## src/rtl/uart_rx_param.sv

```systemverilog
// Parametrised serial frame receiver: idle-low line, high start bit, LSB-first data, low stop bit.
// Define UART_RX_PARITY_EN to insert and check a parity slot between the data bits and the stop bit.
module uart_rx_param #(
  parameter int DATA_BITS    = 8,
  parameter int CLKS_PER_BIT = 1,
  parameter int PARITY_ODD   = 0
) (
  input  logic                 clk,
  input  logic                 reset,
  input  logic                 signal,
  output logic [DATA_BITS-1:0] data,
  output logic                 valid,
  output logic                 frame_err,
  output logic                 parity_err,
  output logic                 busy
);

  localparam int CW = $clog2(CLKS_PER_BIT + 1);
  localparam int BW = $clog2(DATA_BITS + 1);
  localparam logic [CW-1:0] CYC_LAST  = CW'(CLKS_PER_BIT - 1);
  localparam logic [CW-1:0] CYC_START = CW'(CLKS_PER_BIT / 2 - 1);
  localparam logic [BW-1:0] BIT_LAST  = BW'(DATA_BITS - 1);

  typedef enum logic [2:0] {IDLE, START, DATA, PARITY, STOP, RECOVER} state_t;

  state_t               state, state_d;
  logic [CW-1:0]        cyc, cyc_d;
  logic [BW-1:0]        bit_cnt, bit_d;
  logic [DATA_BITS-1:0] shreg, shreg_d, data_d;
  logic                 valid_d, frame_err_d;
  logic                 slot_end;

`ifdef UART_RX_PARITY_EN
  localparam logic PAR_TARGET = (PARITY_ODD != 0);
  logic par, par_d, parity_err_d;
`else
  // PARITY_ODD has no effect when there is no parity slot
  logic unused_parity_odd;
  assign unused_parity_odd = (PARITY_ODD != 0);
  assign parity_err = 1'b0;
`endif

  // The cycle counter runs from the start edge across the whole start slot, so bit k lands at k*CLKS_PER_BIT.
  always_comb begin
    state_d     = state;
    cyc_d       = cyc;
    bit_d       = bit_cnt;
    shreg_d     = shreg;
    data_d      = data;
    valid_d     = 1'b0;
    frame_err_d = 1'b0;
`ifdef UART_RX_PARITY_EN
    par_d        = par;
    parity_err_d = 1'b0;
`endif
    slot_end = (cyc == CYC_LAST);
    unique case (state)
      IDLE: begin
        cyc_d = '0;
        bit_d = '0;
`ifdef UART_RX_PARITY_EN
        par_d = 1'b0;
`endif
        if (signal) state_d = (CLKS_PER_BIT == 1) ? DATA : START;
      end
      START: begin
        cyc_d = cyc + 1'b1;
        if (cyc == CYC_START) state_d = signal ? DATA : IDLE;
      end
      DATA: begin
        if (slot_end) begin
          cyc_d   = '0;
          shreg_d = (shreg >> 1) | (DATA_BITS'(signal) << (DATA_BITS - 1));
`ifdef UART_RX_PARITY_EN
          par_d = par ^ signal;
`endif
          if (bit_cnt == BIT_LAST) begin
            bit_d = '0;
`ifdef UART_RX_PARITY_EN
            state_d = PARITY;
`else
            state_d = STOP;
`endif
          end else begin
            bit_d = bit_cnt + 1'b1;
          end
        end else begin
          cyc_d = cyc + 1'b1;
        end
      end
      PARITY: begin
        if (slot_end) begin
          cyc_d   = '0;
          state_d = STOP;
`ifdef UART_RX_PARITY_EN
          par_d = par ^ signal;
`endif
        end else begin
          cyc_d = cyc + 1'b1;
        end
      end
      STOP: begin
        if (slot_end) begin
          cyc_d = '0;
          if (signal) begin
            frame_err_d = 1'b1;
            state_d     = RECOVER;
          end
`ifdef UART_RX_PARITY_EN
          else if (par != PAR_TARGET) begin
            parity_err_d = 1'b1;
            state_d      = IDLE;
          end
`endif
          else begin
            valid_d = 1'b1;
            data_d  = shreg;
            state_d = IDLE;
          end
        end else begin
          cyc_d = cyc + 1'b1;
        end
      end
      RECOVER: begin
        if (!signal) state_d = IDLE;
      end
      default: state_d = IDLE;
    endcase
  end

  always_ff @(posedge clk) begin
    if (!reset) begin
      state     <= IDLE;
      cyc       <= '0;
      bit_cnt   <= '0;
      shreg     <= '0;
      data      <= '0;
      valid     <= 1'b0;
      frame_err <= 1'b0;
      busy      <= 1'b0;
`ifdef UART_RX_PARITY_EN
      par        <= 1'b0;
      parity_err <= 1'b0;
`endif
    end else begin
      state     <= state_d;
      cyc       <= cyc_d;
      bit_cnt   <= bit_d;
      shreg     <= shreg_d;
      data      <= data_d;
      valid     <= valid_d;
      frame_err <= frame_err_d;
      busy      <= (state_d != IDLE);
`ifdef UART_RX_PARITY_EN
      par        <= par_d;
      parity_err <= parity_err_d;
`endif
    end
  end

endmodule

```

## config.mk

```make
export PLATFORM = asap7
export DESIGN_NAME = uart_rx_param
export DESIGN_NICKNAME = d
export VERILOG_FILES = /design/src/rtl/uart_rx_param.sv
export SDC_FILE = /design/constraint.sdc
export NUM_CORES = 1
export LEC_CHECK = 0
export ABC_AREA = 1
export BUFFER_PORTS_ARGS = -buffer_cell BUFx2_ASAP7_75t_R
export CAP_MARGIN = 20
export CORE_MARGIN = 2
export CORE_UTILIZATION = 40
export CORNER = BC
export CTS_CLUSTER_SIZE = 40
export DETAILED_ROUTE_END_ITERATION = 10
export HOLD_SLACK_MARGIN = 2.0
export MAX_ROUTING_LAYER = M5
export SETUP_SLACK_MARGIN = 15.0
export SLEW_MARGIN = 20
export SYNTH_ARGS = -nofsm -noshare
export SYNTH_HDL_FRONTEND = slang
export SYNTH_SLANG_ARGS = --single-unit
```

## constraint.sdc

```tcl
# times in ps, capacitances in fF
create_clock -name clk -period 240 [get_ports clk]
set_input_delay 48 -clock clk [delete_from_list [all_inputs] [get_ports clk]]
set_output_delay 48 -clock clk [all_outputs]
set_load 2 [all_outputs]
```

## Word-level counts from Yosys, hierarchy flattened

Index checks and enable logic that the tools add are counted.

| storage, ports and cells | value |
|---|---|
| register bits | 27 |
| input port bits | 3 |
| output and inout port bits | 12 |
| logic and storage cells | 48 |

| cells by class | value |
|---|---|
| add/sub/neg operators | 2 |
| equal/unequal tests | 7 |
| mux-type cells | 17 |
| bitwise logic cells | 5 |
| reductions and logical operators | 9 |

Operators by type and width:

| kind | number |
|---|---|
| 3-bit 2-to-1 mux | 8 |
| 3-bit one-hot mux with 6 select lines | 1 |
| 4-bit 2-to-1 mux | 2 |
| 7-bit by 8-bit bitwise OR with 8-bit output | 1 |
| 4-bit one-hot mux with 2 select lines | 1 |
| 3-bit by 2-bit == test with 1-bit output (second input constant) | 2 |
| 3-bit == test (second input constant) | 2 |
| 3-bit nonzero test | 2 |
| 3-bit OR reduction | 2 |
| 4-bit by 1-bit adder with 4-bit output (second input constant) | 1 |
| 4-bit by 3-bit == test with 1-bit output (second input constant) | 1 |
| 1-bit inverter | 4 |
| 2-bit AND reduction | 2 |
| 3-bit by 1-bit == test with 1-bit output (second input constant) | 1 |
| 3-bit zero test | 1 |
| 1-bit 2-to-1 mux | 3 |
| 1-bit one-hot mux with 3 select lines | 1 |
| 3-bit AND reduction | 1 |
| 2-bit 2-to-1 mux | 1 |
| 2-bit inequality test (second input constant) | 1 |
| 2-bit nonzero test | 1 |
| 1-bit adder (second input constant) | 1 |

## Logic depth before layout (Yosys ltp)

Gate-level depths: netlist of run 1.

| depth | value |
|---|---|
| depth in word-level cells | 5 |
| gate-level depth with buffers | 8 |
| gate-level depth less buffers | 7 |

## Worst setup path after synthesis of run 1

OpenSTA, ideal clock, no wires.

| timing path | value |
|---|---|
| path type | register to register |
| from | register state[2] |
| to | register shreg[7] |
| setup time | 14.7 ps |
| data arrival time | 151.2 ps |
| required time | 225.3 ps |
| path slack | 74.1 ps |
| stages on the path, launching flop included | 8 |
| buffers on the path | 1 |
| clock period less this slack | 165.9 ps |
| cell sequence | DFFHQNx1 -> NAND2x2 -> NOR2x2 -> NAND2x2 -> INVx4 -> BUFx12f -> AO21x1 -> AOI21x1 |

| between the ends | value |
|---|---|
| word-level cells in the longest chain between the ends | 2 |

RTL lines:

| element | RTL line | RTL |
|---|---|---|
| from (decl) | 26 | `state_t state, state_d;` |
| from (signal assigned) | 146 | `state <= state_d;` |
| 3-bit by 2-bit == test with 1-bit output | 57 | `unique case (state)` |
| 2-bit AND reduction (no source line) | - |  |
| to (signal assigned) | 149 | `shreg <= shreg_d;` |
| to (decl) | 29 | `logic [DATA_BITS-1:0] shreg, shreg_d, data_d;` |

No other way between the ends.
A chain may end at the register's enable or synchronous reset.

## Worst setup path after layout of run 1

| timing path | value |
|---|---|
| from | register state[0] |
| to | register data[2] |

| between the ends | value |
|---|---|
| word-level cells in the longest chain between the ends | 2 |

RTL lines:

| element | RTL line | RTL |
|---|---|---|
| 3-bit == test | 57 |  |
| 3-bit AND reduction (no source line) | - |  |
| to (signal assigned) | 150 | `data <= data_d;` |
| to (decl) | 11 | `output logic [DATA_BITS-1:0] data,` |

No other way between the ends.

==> results of run 1 <==
-- layer usage --
metal / vias up / track usage [%] / part of all wire, %
M1: 466 / - / -
M2: 579 / 7.14 / 45
M3: 37 / 5.20 / 45
M4: 10 / 1.33 / 7.9
M5: 0 / 0.989 / 2.2
M6: 0 / - / 0
M7: - / - / 0
-- synthesized netlist by cell type, drive strengths merged --
master / number
INV: 23
OA21: 8
NOR3: 1
AND4: 1
NOR2: 7
AOI221: 1
BUF: 9
OA211: 1
OAI21: 7
AO21: 10
AND3: 5
AOI21: 19
TIELO: 1
AND2: 3
NAND2: 17
NAND3: 1
DFFHQN: 27
-- path summary, 6_finish.rpt --
path / slack [ps] / cells after the start / endpoint / from
max: 43 / 5 / data[2]$_SDFFE_PN0P_ / state[0]$_SDFF_PN0_
min reg2reg: 38 / 1 / data[0]$_SDFFE_PN0P_ / shreg[0]$_SDFFE_PN0P_
max reg2reg: 43 / 5 / data[2]$_SDFFE_PN0P_ / state[0]$_SDFF_PN0_
min: 26 / 2 / frame_err$_SDFF_PP0_ / signal
-- stage by stage --
stage	utilization, %	total power (W)	setup slack [ps]	cells
3_5_place_dp	45.5	0.000224	46.4	195
2_1_floorplan	-	0.000223	74.1	141
6_report	47.0	0.000346	43.2	199
5_1_grt	47.0	0.000353	36.3	199
4_1_cts	47.0	0.000347	45.2	199
3_3_place_gp	45.5	0.000224	49.1	195
-- critical path, cell delays in order, from the launching register on --
cell,delay [ps]
DFFHQNx1,62
NAND2x2,22
NOR2x2,14
AND3x1,50
AOI21x1,19
OA21x2,18
-- cells by family after synthesis --
group / Yosys count / synth area share, %
other: 1 / 0.233
buffers and inverters: 32 / 12.2
flip-flops: 27 / 41.9
AO/OA/AOI/OAI: 46 / 26.8
AND/OR/NAND/NOR: 35 / 18.8
-- layout make-up --
cell class | instances | area, um2 | area share, %
Inverter | 23 | 1.05 | 5.06
Sequential cell | 27 | 7.87 | 38.0
Tap cell | 48 | 1.40 | 6.75
Multi-Input combinational cell | 81 | 8.59 | 41.4
Tie cell | 1 | 0.0437 | 0.211
Timing Repair Buffer | 15 | 1.12 | 5.41
Clock buffer | 4 | 0.656 | 3.16
-- state kept, by name, summed over array words and instances (netlist names) --
| register | flops |
|---|---|
| data | 8 |
| shreg | 8 |
| bit_cnt | 4 |
| cyc | 1 |
| frame_err | 1 |
| busy | 1 |
| state | 3 |
| valid | 1 |
-- power by group through the flow --
stage,Combinational (W),Clock [W],Sequential [W]
3_5_place_dp,0.0000326,0,0.000192
4_1_cts,0.0000328,0.000129,0.000185
5_1_grt,0.0000344,0.000133,0.000186
3_3_place_gp,0.0000324,0,0.000192
6_report,0.0000327,0.000128,0.000185
2_1_floorplan,0.0000328,0,0.000190
==> impl.org, run 1 <==
** Finish
- Final antenna diode count :: 0
- Leaving out fill and tap cells, the most frequent cells in the layout are 27 x DFFHQNx1, 22 x INVx1, 19 x AOI21x1.
- The finished cells cover 20.7 um2.
- Leaving out fill and tap cells, the most frequent cell in the layout is DFFHQNx1.
- The filler cells instantiated in the layout total 237.
- Compared with the post-synthesis result, the final layout area differs by 10.2%.
- Number of nets at the end of the flow :: 155
- Fraction of layout cells with a size suffix above 1 :: 25.8%

** Clock tree
- Number of hold buffers added after CTS :: 0
- Clock-pin slew of the registers on the worst-case setup and hold paths :: 35 ps
- TritonCTS built the clock tree.
- Buffers added to address setup during post-CTS repair amount to 0.
- Once the clock tree was built, the resizer swapped 0 gates to a different size.
- In this run the number of H-tree levels came out at 1.
- Later-pin clock latency in the skew report :: 39 ps
- Number of buffers on the longest clock path :: 2
- In this run, CTS created clock tree buffers numbering 3.
- The tree is rooted in a BUFx2.
- Counting every sink on the clock net gives 27.

** Setup path
- In this run the worst path has a maximum fanout of 17.
- At the worst endpoint, the required time is 270 ps.
- STA classifies the critical path endpoint as a flop.
- Data arrival time at the worst-slack endpoint :: 227 ps
- The critical path is of the flop to flop type.
- Element type at the critical path start :: flop

** Yosys
- Post-synth cell types :: 23
- By area the synthesized netlist is led by DFFHQNx1 42%, AOI21x1 12%, NAND2x1 6.5%.
- Synthesized instance count :: 141
- A synthesized cell averages 0.133 um2.
- Seq/Total Area, Yosys :: 41.9%
- In this run, synthesis produced a sequential element count of 27.
- Area share of the largest cell type after synthesis :: 41.9%
- For this run, the number of Yosys warnings is 1.
- Post-synth design cell area :: 18.8 um2
- Post-Synthesis Net Count :: 144
- Library cell occupying the most area in the post-synthesis netlist :: DFFHQNx1

** Floorplan
- The region available for standard cell placement spans 44.1 um2.
- In this run the core area contains 24 standard-cell rows.
- Width of the die :: 10.9 um
- Overall die area :: 118 um2
- For this configuration, the core starts out at a cell density of 42.7%.
- Die outline height :: 10.9 um
- Io pins :: 15

** Routing
- Routed wl M4 :: 22 um
- Avg WL per Cell :: 1.40 um
- In the detailed route, the total length drawn on M3 is 125 um.
- For this block, the via count after detailed routing is 1092.
- First-iteration detailed-routing DRC count :: 15
- After detailed routing, the number of vias per cell comes to 5.49.
- Sum of routed wire length over all layers :: 279 um
- After detailed routing, the number of remaining DRC violations is 0.
- The first detailed-routing pass ran for 2 iterations.
- After detailed routing, the wire length on M2 is 125 um.
- The detail route stage leaves a number of antenna-violating nets equal to 0.

** STA
- Unrepaired setup endpoints after global routing :: false
- Final hold analysis gives a worst-case slack of 26.0 ps.
- Total count of hold-check failures in the final report :: 0
- Final cycle utilization of the critical path :: 82.0%
- Final min period :: 197 ps
- Static timing analysis puts the maximum clock frequency at 5080 MHz.
- For the pin with the worst max-slew slack, the measured transition is 107 ps.
- Setup clock skew after layout :: 3.93 ps
- In this run the tightest slew margin relative to its limit is 66.6%.
- Final TNS setup :: 0 ps
- Final Slew Violations :: 0
- Setup violation total in the final timing report :: 0

** Power and ir drop
- Summed over all cells, the static leakage comes to 11.9 nW.
- Clock share of power :: 37.0%
- P per Cell Area :: 16700 nW/um2
- Of the total power, registers draw 53.5%.
- The share of total power dissipated in combinational logic is 9.4%.
- Total net switching power :: 0.0000830 W
- The internal power of the cells totals 0.000263 W.
- Switching Fraction :: 24.0%
- Maximum VDD drop :: 0.00401 V

** Placement
- Input and output buffers added on the ports amount to 13.
- After legalization and detailed placement, the total HPWL measured 221 um.
- Cell area after placement :: 20.1 um2
- Gpl congestion :: 0.526

** Global routing
- The first global-routing pass estimated 471 um of wire.
- Entering global routing, the biggest net connects 18 pins.
- Via count of the first global-routing pass :: 1016
- Global-route total usage across every layer :: 3.90%
- After global routing the overflow that remains totals 0.

** Min path
- Min-delay worst type :: input port to flop

** Run
- Maximum Capacitance Violations :: 0

** Outcome
- The flow ran to the end, and the final reports show no timing, DRC or antenna violations.
(Power assumes the default switching activity.)
==> inputs of run 2 (changes only) <==
==> constraint.sdc (replaced) <==
# times in ps, capacitances in fF
create_clock -name clk -period 190 [get_ports clk]
set_input_delay 38 -clock clk [delete_from_list [all_inputs] [get_ports clk]]
set_output_delay 38 -clock clk [all_outputs]
set_load 2 [all_outputs]
==> impl.org, run 2 (synthesis gave the netlist of run 1 again) <==
** Outcome
- The flow ran to the end, and the final reports show no timing, DRC or antenna violations.

** Routing
- After detailed routing, the average wire length per cell comes to 1.36 um.
- DRC violations left :: 0
- Before antenna repair, the detailed router went through 2 iterations.
- Using the TritonRoute via totals, the vias-per-cell ratio works out to 5.39.
- The detailed router placed 1095 vias in this run.
- In this run, the number of DRC markers left after iteration 0 of detailed routing was 9.
- Summed over all layers, the routed wires come to 276 um.
- In this run the remaining antenna-violating nets after routing total 0.
- Routed wl M4 :: 15 um
- M3 Routed Length :: 131 um
- The detailed router put a total of 122 um of wire on M2.

** Power and ir drop
- Overall power consumption after layout is estimated at 0.000439 W.
- Static Leak :: 12.6 nW
- IR analysis of the VDD net gives a maximum drop of 0.00470 V.
- P per Cell Area :: 20700 nW/um2

** Finish
- Multi-input logic area :: 8.59 um2
- Final standard cell count with taps included and fillers excluded :: 203
- Fraction of layout cells with a size suffix above 1 :: 29.7%
- The number of antenna diodes in the final layout is 0.
- Most frequent standard cell in the layout excluding fill and tap cells :: DFFHQNx1
- Sequential cell area :: 7.92 um2
- Filler cell count :: 241
- The largest registers in the layout are data x8, shreg x8, bit_cnt x4.
- Relative area change from synthesis to final layout :: 12.9%
- The top cell types in the final layout, fill and taps aside, are 24 x DFFHQNx1, 22 x INVx1, 19 x AOI21x1.
- Number of nets at the end of the flow :: 159

** Min path
- The min-delay analysis places its worst path in the category input port to flop.
- Hold_sp :: signal

** Floorplan
- Overall die area :: 118 um2
- The initial utilization of the core area, before any placement, comes to 42.7%.
- Io pins :: 15
- Measured along the y axis, the die boundary spans 10.9 um.
- Rows :: 24
- The core region is 44.1 um2.
- From left edge to right edge, the die measures 10.9 um.

** STA
- Unrepaired setup endpoints after global routing :: false
- Total count of hold-check failures in the final report :: 0
- Subtracting the final worst setup slack from the clock period gives 169 ps.
- Setup clock skew after layout :: 3.23 ps
- Minimum setup slack in the final design :: 21.4 ps
- After layout, the worst path uses 88.8% of the clock period.
- Slew Limit Headroom :: 83.5%
- Final TNS setup :: 0 ps
- At the pin with the least slew margin, the transition time is 52.9 ps.
- Final Slew Violations :: 0
- Setup violation total in the final timing report :: 0
- F_max :: 5930 MHz

** Setup path
- The slowest stage of the critical path belongs to the cell DFFHQNx2.
- Beginning of the critical path :: state[1]$_SDFF_PN0_
- Buffers & Inverters on Critical Path :: 1
- Nature of the critical path endpoint :: flop
- Data arrival time at the worst-slack endpoint :: 200 ps
- Startpoint of the worst register-to-register path :: state[1]$_SDFF_PN0_
- The worst setup path is launched from a flop.
- Grouping stages by cell kind, the critical path spends the most delay in flip-flops.
- The signal on the critical path passes through NAND2x2 > NOR2x2 > AND3x1 > BUFx6f > AOI21x1 > OA21x2.
- Critical path data required time :: 221 ps
- Critical-path maximum fanout :: 17
- Maximum single-stage delay on the critical path :: 63 ps
- The worst setup path is of the flop to flop kind.

** Clock tree
- Cell at the root of the clock tree :: BUFx2
- Clock tree synthesis inserted a total of 3 buffers.
- The clock passes through at most 2 buffers.
- Clock-pin slew of the registers on the worst-case setup and hold paths :: 36 ps
- Later-pin clock latency in the skew report :: 39 ps
- The clock net in this run drives a total of 27 sinks.
- Clock tree from TritonCTS :: done
- In this run the number of H-tree levels came out at 1.

** Placement
- In this run, placement finished with an instance count of 199.
- The wire-length estimate of the detail-placed layout is 226 um.
- Count of input and output buffers :: 13
- Post-placement setup slack :: 16.7 ps
- Gpl congestion :: 0.526

** Global routing
- Via count of the first global-routing pass :: 1030
- Remaining global-route overflow :: 0
- Entering global routing, the biggest net connects 18 pins.
- For this run, the total global-route usage over all layers was measured as 3.78%.
- Wire length of the first global-routing pass :: 462 um

** Run
- Max-cap violations in this run came to 0.
==> run 2: cell types whose count changed in the layout (fill, tap and decap cells not counted), sizes merged <==
cell / previous run / this run
BUF: 19 / 23
==> run 2: power breakdown <==
| group | leakage, nW | internal [W] | switching, W | total, W |
|---|---|---|---|---|
| Combinational | 7.50 | 0.0000162 | 0.0000245 | 0.0000406 |
| Clock | 0.587 | 0.0000922 | 0.0000705 | 0.000163 |
| Sequential | 4.55 | 0.000225 | 0.0000107 | 0.000235 |
==> run 2: layout make-up <==
type	count	share of cell area, %
clock buffers	4	3.09
inverters	23	4.94
multi-input cells	81	40.4
flip-flops and latches	27	37.3
well taps	48	6.59
tie cells	1	0.206
repair buffers	19	7.48
==> run 2: final timing paths <==
check / slack [ps] / cells after the start / endpoint
worst min register to register: 36 / 1 / data[0]$_SDFFE_PN0P_
worst min-delay path: 14 / 2 / frame_err$_SDFF_PP0_
worst max register to register: 21 / 6 / data[5]$_SDFFE_PN0P_
worst max-delay path: 21 / 6 / data[5]$_SDFFE_PN0P_
==> run 2: repair_timing <==
action	4_1_cts	5_1_grt
hold buffers	0	0
setup buffers	0	0
endpoints found under the setup margin	0	14
resized for setup	0	3
==> run 2: layer usage <==
layer / global-route usage (%) / part of all wire (%) / vias to the layer above
M7: - / 0 / -
M1: - / - / 474
M4: 1.06 / 5.4 / 10
M5: 0.886 / 1.8 / 0
M3: 5.56 / 47 / 39
M2: 6.59 / 44 / 572
M6: - / 0 / 0
==> run 2: per-stage QoR <==
stage	cell area, um2	hold slack (ps)	util [%]
floorplan	18.8	34.3	-
global placement	20.5	35.5	46.6
detailed placement	20.5	35.5	46.6
CTS	21.2	13.7	48.1
global route	21.2	12.4	48.2
finish	21.2	14.3	48.2
